File: src/rtl/spi_master.sv
// spi_master: clock-synchronous SPI master for the team's SPI slave.
// Sends 10-bit command words ({opcode[1:0], payload[7:0]}) as framed serial
// transactions on SS_n/MOSI and, for rd-data frames (opcode 11), collects the
// 8-bit reply from MISO.
// Optional feature macro: SPI_MASTER_RDCHK_EN. When defined, rd-data commands
// issued without a preceding rd-addr frame are dropped and flagged on err.
//
// Command handshake: a command transfers on a rising edge where cmd_valid and
// cmd_ready are both high; cmd_ready is high only in IDLE. The producer holds
// cmd_valid and cmd_data stable until that edge. rd_valid and err are
// single-cycle pulses with no back-pressure.
module spi_master #(
  parameter int MISO_DLY = 2,
  parameter int IDLE_GAP = 1
) (
  input  logic       clk,
  input  logic       rst_n,
  input  logic       cmd_valid,
  output logic       cmd_ready,
  input  logic [9:0] cmd_data,
  output logic [7:0] rd_data,
  output logic       rd_valid,
  output logic       busy,
  output logic       err,
  output logic       SS_n,
  output logic       MOSI,
  input  logic       MISO,
  output logic [2:0] dbg_state
);

  typedef enum logic [2:0] {
    S_IDLE  = 3'd0,
    S_SEL   = 3'd1,
    S_SHIFT = 3'd2,
    S_WAIT  = 3'd3,
    S_READ  = 3'd4,
    S_GAP   = 3'd5
  } state_t;

  state_t     state;
  state_t     state_nx;
  logic [9:0] sh;        // outgoing command word, MSB presented on MOSI
  logic [1:0] op;        // opcode of the frame in flight
  logic [3:0] cnt;       // per-state cycle counter, cleared on every state change
  logic [6:0] rx;        // first seven MISO samples of a reply
  logic       cnt_last;  // counter at the terminal value of the current state
  logic       accept;
  logic       reject;    // accepted rd-data command that must not be sent

  assign accept    = (state == S_IDLE) && cmd_valid;
  assign dbg_state = state;

`ifdef SPI_MASTER_RDCHK_EN
  logic rd_pend;

  assign reject = accept && (cmd_data[9:8] == 2'b11) && !rd_pend;

  // Read-address-pending flag: set by a finished rd-addr frame, cleared by a finished rd-data frame.
  always_ff @(posedge clk or negedge rst_n) begin
    if (!rst_n) begin
      rd_pend <= 1'b0;
    end else if (state == S_SHIFT && cnt_last && op == 2'b10) begin
      rd_pend <= 1'b1;
    end else if (state == S_READ && cnt_last) begin
      rd_pend <= 1'b0;
    end
  end

  // Error pulse lands in the first GAP cycle of a dropped command.
  always_ff @(posedge clk or negedge rst_n) begin
    if (!rst_n) begin
      err <= 1'b0;
    end else begin
      err <= reject;
    end
  end
`else
  assign reject = 1'b0;
  assign err    = 1'b0;
`endif

  // Terminal count for the current state's counter.
  always_comb begin
    cnt_last = 1'b0;
    case (state)
      S_SHIFT: cnt_last = (cnt == 4'd9);
      S_WAIT:  cnt_last = (cnt == 4'(MISO_DLY - 1));
      S_READ:  cnt_last = (cnt == 4'd7);
      S_GAP:   cnt_last = (cnt == 4'(IDLE_GAP - 1));
      default: cnt_last = 1'b0;
    endcase
  end

  // State register; reset forces IDLE so SS_n rises asynchronously.
  always_ff @(posedge clk or negedge rst_n) begin
    if (!rst_n) begin
      state <= S_IDLE;
    end else begin
      state <= state_nx;
    end
  end

  // Next-state and link outputs decoded from the current state.
  always_comb begin
    state_nx  = state;
    cmd_ready = 1'b0;
    busy      = 1'b1;
    SS_n      = 1'b0;
    MOSI      = 1'b0;
    case (state)
      S_IDLE: begin
        cmd_ready = 1'b1;
        busy      = 1'b0;
        SS_n      = 1'b1;
        if (accept) begin
          state_nx = reject ? S_GAP : S_SEL;
        end
      end
      S_SEL: begin
        MOSI     = sh[9];
        state_nx = S_SHIFT;
      end
      S_SHIFT: begin
        MOSI = sh[9];
        if (cnt_last) begin
          state_nx = (op == 2'b11) ? S_WAIT : S_GAP;
        end
      end
      S_WAIT: begin
        if (cnt_last) begin
          state_nx = S_READ;
        end
      end
      S_READ: begin
        if (cnt_last) begin
          state_nx = S_GAP;
        end
      end
      S_GAP: begin
        SS_n = 1'b1;
        if (cnt_last) begin
          state_nx = S_IDLE;
        end
      end
      default: begin
        SS_n     = 1'b1;
        state_nx = S_IDLE;
      end
    endcase
  end

  // Cycle counter: restarts on each state change and holds at its terminal value.
  always_ff @(posedge clk or negedge rst_n) begin
    if (!rst_n) begin
      cnt <= 4'd0;
    end else if (state_nx != state) begin
      cnt <= 4'd0;
    end else if (!cnt_last && state != S_IDLE && state != S_SEL) begin
      cnt <= cnt + 4'd1;
    end
  end

  // Command latch, MOSI shifter and MISO reply capture.
  always_ff @(posedge clk or negedge rst_n) begin
    if (!rst_n) begin
      sh       <= 10'd0;
      op       <= 2'b00;
      rx       <= 7'd0;
      rd_data  <= 8'h00;
      rd_valid <= 1'b0;
    end else begin
      rd_valid <= 1'b0;
      if (accept) begin
        sh <= cmd_data;
        op <= cmd_data[9:8];
      end else if (state == S_SHIFT) begin
        sh <= {sh[8:0], 1'b0};
      end
      if (state == S_READ) begin
        rx <= {rx[5:0], MISO};
        if (cnt_last) begin
          rd_data  <= {rx, MISO};
          rd_valid <= 1'b1;
        end
      end
    end
  end

endmodule

File: config.mk
export PLATFORM = asap7
export DESIGN_NAME = spi_master
export DESIGN_NICKNAME = d
export VERILOG_FILES = /design/src/rtl/spi_master.sv
export SDC_FILE = /design/constraint.sdc
export NUM_CORES = 1
export LEC_CHECK = 0
export ABC_AREA = 1
export BUFFER_PORTS_ARGS = -buffer_cell BUFx2_ASAP7_75t_R
export CAP_MARGIN = 20
export CORE_ASPECT_RATIO = 0.5
export CORE_MARGIN = 1
export CORE_UTILIZATION = 58
export CORNER = BC
export CTS_CLUSTER_SIZE = 40
export DETAILED_ROUTE_END_ITERATION = 7
export MAX_ROUTING_LAYER = M5
export PLACE_DENSITY = 0.94
export SETUP_SLACK_MARGIN = 30.0
export SYNTH_ARGS = -nofsm -noshare
export SYNTH_HDL_FRONTEND = slang
export SYNTH_SLANG_ARGS = --single-unit
export TNS_END_PERCENT = 30
File: constraint.sdc
# times in ps, capacitances in fF
create_clock -name clk -period 260 [get_ports clk]
set_input_delay 26 -clock clk [delete_from_list [all_inputs] [get_ports clk]]
set_output_delay 26 -clock clk [all_outputs]
set_load 0.5 [all_outputs]
==> Word level (Yosys, flattened, before mapping) <==
Cells that the tools add are included.
{ "classes": {"addsub": 1, "n_reduce_logical": 12, "mux": 18, "n_eq_ne": 11} }
{ "op_table": {"columns": ["cell", "n"], "rows": [
  ["10-bit 2-to-1 mux", 2],
  ["3-bit 2-to-1 mux", 6],
  ["3-bit one-hot mux with 6 select lines", 1],
  ["4-bit 2-to-1 mux", 2],
  ["3-bit by 2-bit equality test with 1-bit output, second input constant", 2],
  ["3-bit equality test, second input constant", 2],
  ["1-bit 2-to-1 mux", 6],
  ["4-bit by 1-bit adder with 4-bit output, second input constant", 1],
  ["4-bit by 1-bit equality test with 1-bit output, second input constant", 1],
  ["4-bit by 3-bit equality test with 1-bit output, second input constant", 1],
  ["4-bit equality test, second input constant", 1],
  ["4-bit logical NOT", 1],
  ["1-bit one-hot mux with 4 select lines", 1],
  ["2-bit nonzero test", 2],
  ["4-bit OR reduction", 1],
  ["3-bit by 1-bit equality test with 1-bit output, second input constant", 1],
  ["1-bit logical AND", 3],
  ["3-bit logical NOT", 1],
  ["3-bit by 1-bit != test with 1-bit output, second input constant", 1],
  ["3-bit != test", 1],
  ["3-bit nonzero test", 1],
  ["2-bit equality test, second input constant", 1],
  ["2-bit AND reduction", 1],
  ["2-bit OR reduction", 1],
  ["1-bit logical NOT", 1]
]} }
{ "totals": {"output_inout_bits": 17, "reg_bits": 35, "wordCells": 49} }

==> Depth between registers and ports, before layout <==
Gate-level depths: netlist (run 1).
{ "logic_depth": {"word_depth": 7, "ltp_mapped": 10, "ltp_nobuf": 10} }

==> Worst setup path before layout (run 1) <==
OpenSTA, ideal clock, no wires.
{ "synth_timing": {"path_type": "flip-flop to flip-flop", "from": "reg state[2] (netlist: dbg_state[2])", "to": "reg rd_data[2]", "required_time_ps": 254.8, "setup_ps": 5.2, "stages_incl_launch_ff": 10, "arrival_time_ps": 223.0, "slack_ps": 31.8, "synth_period_minus_slack_ps": 228.2, "n_path_buf": 0, "cell_sequence": "DFFASRHQNx1 INVx8 NAND3x2 NAND3x2 NAND2x2 AOI21x1 NOR2x2 INVx6 NOR2x1 AO21x2"} }
{ "synth_via": {"elab_chain_cells": 3, "elab_cells_between_ends": 6} }
{ "synth_rtl": {"columns": ["element", "line", "text"], "rows": [
  ["start, declared", "40", "state_t state;"],
  ["start signal, assigned", "99", "state <= state_nx;"],
  ["3-bit equality test (tied with other cells)", "85", "case (state)"],
  ["1-bit one-hot mux with 4 select lines", "85", null],
  ["2-bit AND reduction (no line) *", null, null],
  ["end signal, assigned", "182", "rd_data <= {rx, MISO};"],
  ["end, declared", "21", "output logic [7:0] rd_data,"]
]} }
Mark *: on every way between the ends. The rest lies on a longest branch, timed or not.
A chain may end at the register's enable or synchronous reset.

==> Worst setup path in the final report (run 1) <==
{ "layout_timing": {"from": "reg state[0] (netlist: dbg_state[0])", "to": "reg rd_data[7]"} }
The elaborated chain is that of the path after synthesis.

==> impl_metrics.json, run 1 <==
{
  "cp_max_fo": 8,
  "setup_ws_ps": 26.4,
  "ant_nets": 0,
  "drc_errors": 0,
  "maxCapViolations": 0,
  "clkTransAtPathRegs_ps": 28,
  "rsz0062_at_grt": "true",
  "numPortBuffers": 29,
  "m4_wirelength_um": 86,
  "synth-seq-cells": 35,
  "ys_async_sr_fraction_pct": 100,
  "setup_violations": 0,
  "fin_skew_ps": 4.13,
  "gp_congestion": 0.564,
  "fin_util_pct": 75.5,
  "p_per_area_mw_per_mm2": 24500,
  "outcome": "complete, no violations",
  "syn_inst": 201,
  "tightest_slew_ps": 122,
  "cts_buffers": 5,
  "diodes": 0,
  "drive_gt1_share_pct": 33.2,
  "multiInputGateArea_um2": 13.3,
  "core_area_um2": 48.3,
  "ir_worst_vdd_mv": 8.38,
  "end_kind": "flop",
  "wl_m3_um": 332,
  "avgSynthCellArea_um2": 0.144,
  "grt_max_degree": 36,
  "p_leak_nw": 19.1,
  "start_util_pct": 60.1,
  "cts_sinks": 35,
  "reg2reg_setup_slack_ps": 26,
  "m2_length_um": 201,
  "worstSetupPathType": "reg2reg",
  "path_cells": "BUFx6f, INVx3, AND3x1, NAND2x1, INVx1, AOI21x1, NOR2x2, INVx6, NOR2x1, AO21x2",
  "pre_cts_ws_ps": 13.6,
  "top_layer": "M5",
  "die_y_um": 7.00,
  "grt_pass1_vias": 1877,
  "finalCritPeriodShare_pct": 89.8,
  "synthFlopType": "DFFASRHQNx1",
  "critPathSlowestCell": "DFFASRHQNx1",
  "track_usage_pct": 10.7,
  "wire_per_inst_um": 1.98,
  "firstDrtPassIters": 4,
  "cp-endpoint": "rd_data[7]",
  "cp-start-kind": "flop",
  "period_minus_slack_ps": 234,
  "dieArea_um2": 84.1,
  "num_rows": 18,
  "viasPerCell": 6.68,
  "syn-cell-area_um2": 29.0,
  "io_pins": 31,
  "ff2ff_path_depth": 10,
  "cts-root-buf": "BUFx2",
  "synth.yosys.seq_area_share_pct": 45.7,
  "syn_to_final_growth_pct": 25.7,
  "min_path_type": "in2reg",
  "seq_area_um2": 13.3,
  "fin_nets": 305,
  "overflow": 0,
  "vias": 2190,
  "yosysWarnings": 1,
  "cts_tree": "done",
  "max_freq_mhz": 4280,
  "crit_path_start": "dbg_state[0]",
  "slew_violations": 0,
  "placed_area_um2": 33.2,
  "hpwl_um": 377,
  "fillCellCount": 187,
  "regToRegEndpoint": "rd_data[7]",
  "grt_pass1_wl_um": 900,
  "hold_viol_final": 0,
  "clk_latency_ps": 40,
  "final_area_um2": 36.5,
  "max-slew-margin-rel_pct": 61.9,
  "chipWidth_um": 12.0,
  "routed_wl_um": 648,
  "final_cell_mix": "BUFx2, INVx1, DFFASRHQNx1, TIEHIx1, NOR2x1",
  "cp_data_arrival_time_ps": 260,
  "final_common_cell": "BUFx2",
  "htree_levels": 2,
  "fin_setup_tns_ps": 0,
  "drt-initial-drc-count": 83,
  "cp.required_ps": 287,
  "ys_types": 31,
  "cts_buffer_depth": 2,
  "r2r_start": "dbg_state[0]",
  "slowest_delay_ps": 53
}
power by group:
| part | internal (mW) | total, mW | switching (mW) |
|---|---|---|---|
| clock network | 0.0576 | 0.134 | 0.0765 |
| logic | 0.216 | 0.499 | 0.283 |
| registers | 0.228 | 0.260 | 0.0320 |
| total | 0.502 | 0.893 | 0.391 |
final cells by class:
type                            count  share of cell area, %
Inverter                           41                   5.56
Sequential cell                    35                   36.4
Multi-Input combinational cell    117                   36.4
Clock buffer                        6                   1.64
Clock inverter                      2                  0.480
Tie cell                           36                   4.32
Timing Repair Buffer               55                   12.4
Tap cell                           36                   2.88
worst min path at each step:
stage                      startpoint      to  cells past startpoint  slack (ps)
after global routing      cmd_data[6]   sh[6]                      3           5
after CTS                 cmd_data[7]   sh[7]                      2         0.5
after floorplan                 rst_n  cnt[0]                      0           9
after detailed placement        rx[6]   rx[6]                      1          42
final                     cmd_data[6]   sh[6]                      3           8
after global placement          rx[6]   rx[6]                      1          42
flip-flops by register name, indices dropped and copies added, names as in the netlist:
| register | count |
|---|---|
| cnt | 4 |
| dbg_state | 3 |
| op | 2 |
| rd_data | 8 |
| rd_valid | 1 |
| rx | 7 |
| sh | 10 |
critical path: cells and delay by family, from the launching register on:
| family | cells | cell delay, ps |
|---|---|---|
| AOI/OAI and AO/OA | 2 | 31 |
| buffers and inverters | 4 | 55 |
| and+or+nand+nor | 4 | 74 |
| DFF | 1 | 53 |
per-stage QoR:
step / hold slack, ps / cells / power [mW]
2_1_floorplan: 9.10 / 235 / 0.642
3_3_place_gp: 41.6 / 296 / 0.680
3_5_place_dp: 41.6 / 296 / 0.688
4_1_cts: 0.479 / 312 / 0.844
5_1_grt: 5.02 / 328 / 0.916
6_report: 7.65 / 328 / 0.893
logic make-up after synthesis:
kind of cell    after synthesis  share of synthesized area (%)
other cells                   2                          0.301
xor+xnor                      3                           1.66
flops                        35                           45.7
buf+inv                      48                           9.59
compound gates               50                           20.1
simple gates                 63                           22.7
routing by layer:
metal,track usage [%],vias up
M4,2.79,36
M3,17.2,213
M6,-,0
M2,17.6,1152
M1,-,789
M7,-,-
M5,2.60,0
synth_stat cells (2+ instances only):
cell	number	area, µm²
BUFx2	5	0.365
OAI21x1	5	0.583
NAND3x1	3	0.481
NAND2x1	9	0.787
AND2x2	9	0.787
NAND2x2	2	0.292
XOR2x2	3	0.481
NOR2x1	19	1.66
AO21x2	4	0.408
AO221x1	9	1.31
NOR2x2	3	0.437
AND3x1	13	1.14
OA21x2	2	0.204
NAND3x2	2	0.583
AO21x1	15	1.31
AOI21x1	9	1.05
INVx1	37	1.62
AOI211x1	4	0.700
DFFASRHQNx1	35	13.3
NOR3x1	2	0.321
repair_timing:
action / 4_1_cts / 5_1_grt
setup buffers: 5 / 14
hold endpoints to repair: 3 / 3
endpoints found under the setup margin: 13 / 13
hold buffers: 2 / 2
resized for setup: 4 / 4
pin swaps: 1 / 5
cloned: 1 / 0
No activity file was read; power rests on OpenSTA's default activity.
==> inputs of run 2 (changes only) <==
- ABC_AREA: 1 -> not set
- CORE_UTILIZATION: 58 -> 57
- PLACE_DENSITY: 0.94 -> 0.93
==> run 2 against run 1 <==
Net effect:
- register-to-register slack better by 11 ps
- synthesized area down 3.8%
- final area down 9.0%
- core utilization down 6.0 points
==> impl_metrics.json, run 2 <==
{
  "hold_viol_final": 0,
  "cts-root-buf": "BUFx2",
  "firstDrtPassIters": 4,
  "ir_worst_vdd_mv": 8.20,
  "core_area_um2": 47.8,
  "cp.required_ps": 285,
  "r2r_start": "dbg_state[0]",
  "worstSetupPathType": "reg2reg",
  "cts_buffers": 5,
  "slew_violations": 0,
  "chipWidth_um": 11.9,
  "synth_top_cell_area_share_pct": 47.5,
  "whs_ps": 1.72,
  "start_util_pct": 58.5,
  "fin_setup_tns_ps": 0,
  "clk_latency_ps": 38,
  "fin_nets": 278,
  "cts_buffer_depth": 2,
  "drc_errors": 0,
  "die_y_um": 6.95,
  "min_path_type": "in2reg",
  "syn_to_final_growth_pct": 18.9,
  "cts_tree": "done",
  "p_per_area_mw_per_mm2": 31300,
  "largest_register": "sh",
  "grt_pass1_wl_um": 833,
  "yosysMostFrequentCell": "DFFASRHQNx1",
  "placed_area_um2": 31.8,
  "wire_per_inst_um": 1.66,
  "grt_pass1_vias": 1879,
  "wl_m3_um": 254,
  "cp-start-kind": "flop",
  "synthTopCellsByCount": "DFFASRHQNx1, INVx1, AND3x1",
  "ff2ff_path_depth": 7,
  "numPortBuffers": 29,
  "p_leak_nw": 14.9,
  "critPathSlowestCell": "DFFASRHQNx1",
  "outcome": "complete, no violations",
  "rsz0062_at_grt": "false",
  "final_cell_mix": "BUFx2, DFFASRHQNx1, TIEHIx1, INVx1, AND3x1",
  "postCtsSetupRepairBufs": 0,
  "io_pins": 31,
  "track_usage_pct": 10.2,
  "crit_path_start": "dbg_state[0]",
  "m2_length_um": 163,
  "regToRegEndpoint": "cnt[3]",
  "htree_levels": 2,
  "drt-initial-drc-count": 95,
  "gp_congestion": 0.550,
  "synth_area_leaders": "DFFASRHQNx1, AND3x1, AOI21x1, NOR2x1, AO221x1",
  "avgSynthCellArea_um2": 0.145,
  "clkTransAtPathRegs_ps": 24,
  "cp_max_fo": 8,
  "top_regs": "sh: 10 flops, rd_data: 8 flops, rx: 7 flops",
  "whs_path_depth": 2,
  "syn-cell-area_um2": 27.9,
  "min_to": "sh[5]",
  "vias": 1995,
  "cts_sinks": 35,
  "routed_wl_um": 499,
  "viasPerCell": 6.63,
  "diodes": 0,
  "overflow": 0,
  "tightest_slew_ps": 116,
  "hpwl_um": 365,
  "max-slew-margin-rel_pct": 63.9,
  "slowest_delay_ps": 48,
  "cp_data_arrival_time_ps": 247,
  "m4_wirelength_um": 58,
  "largest_reg_flops": 10,
  "end_kind": "flop",
  "grt_max_degree": 36,
  "period_minus_slack_ps": 223,
  "hold_start": "cmd_data[5]",
  "finalCritPeriodShare_pct": 85.7,
  "synth-seq-cells": 35,
  "setup_violations": 0,
  "ys_types": 31,
  "drive_gt1_share_pct": 26.0,
  "final_area_um2": 33.2,
  "path_cells": "BUFx3, INVx2, AND3x1, OR3x1, AO21x2, AO21x1, AND4x1",
  "ys_async_sr_fraction_pct": 100,
  "synth_area_leader_cell": "DFFASRHQNx1",
  "reg2reg_setup_slack_ps": 37,
  "yosysWarnings": 1,
  "fin_util_pct": 69.5,
  "ant_nets": 0,
  "num_rows": 18,
  "maxCapViolations": 0,
  "final_common_cell": "BUFx2",
  "dieArea_um2": 82.7,
  "synth.yosys.seq_area_share_pct": 47.5,
  "fin_skew_ps": 2.96,
  "syn_inst": 193,
  "synthFlopType": "DFFASRHQNx1",
  "max_freq_mhz": 4490
}
==> run 2: cell types whose count changed in the layout (fill, tap and decap cells not counted), moves of 4 or more <==
cell and delta:
BUFx3 -13, INVx1 -10, AND3x1 +9, AND4x1 +6
AOI21x1 +6, BUFx2 +6, AOI211x1 -4, NAND2x1 -4
NOR2x1 -4, OR3x1 +4
==> run 2: worst max path at each step <==
stage / slack (ps) / end / cells after the start
after floorplan: 50 / cnt[1] / 9
after global placement: 36 / dbg_state[1] / 6
after detailed placement: 33 / dbg_state[1] / 6
after CTS: 39 / cnt[3] / 7
after global routing: 32 / cnt[3] / 7
final: 37 / cnt[3] / 7
==> run 2: routing by layer <==
layer | up-vias | track usage (%) | share of wire, %
M5 | 0 | 2.47 | 4.2
M7 | - | - | 0
M4 | 26 | 3.07 | 12
M1 | 768 | - | -
M6 | 0 | - | 0
M2 | 1056 | 16.4 | 33
M3 | 145 | 16.3 | 51
==> run 2: through the flow <==
stage               total power [mW]  setup slack, ps  cells
finish                          1.04             37.3    301
floorplan                      0.836             49.9    227
detailed placement             0.910             32.5    284
global route                    1.08             32.1    301
global placement               0.898             35.6    284
CTS                             1.03             38.6    295
==> run 2: report_power, final <==
group	internal, mW	switching (mW)
clock network	0.0615	0.0659
registers	0.311	0.0854
logic	0.255	0.260
total	0.628	0.411
==> run 2: cell type report <==
class	count	area (µm²)
inverters	28	1.25
well taps	36	1.05
clock buffers	8	0.744
flip-flops and latches	35	13.3
fillers	246	14.6
repair buffers	43	3.22
multi-input cells	115	12.1
tie cells	36	1.57
==> run 2: worst max-delay path: cells and delay by family (launching register included) <==
family | cells | cell delay [ps]
AOI/OAI and AO/OA | 2 | 47
buffers and inverters | 2 | 39
DFF | 1 | 48
and+or+nand+nor | 3 | 73
==> run 2: cell families (layout without fill, tap and decap cells) <==
family                    after synthesis  in the layout  share of synthesized area [%]
buffers and inverters                  42             79                           9.24
other                                   2             36                          0.313
AOI/OAI and AO/OA                      47             48                           20.4
DFF                                    35             35                           47.5
xor gates and xnor gates                2              2                           1.15
and+or+nand+nor                        65             65                           21.4
==> run 2: timing repair <==
item	CTS	global route
hold buffers	3	5
setup endpoints to repair	4	3
gates cloned	0	1
hold endpoints to repair	4	5
gates resized for setup	1	0
pin swaps	0	1
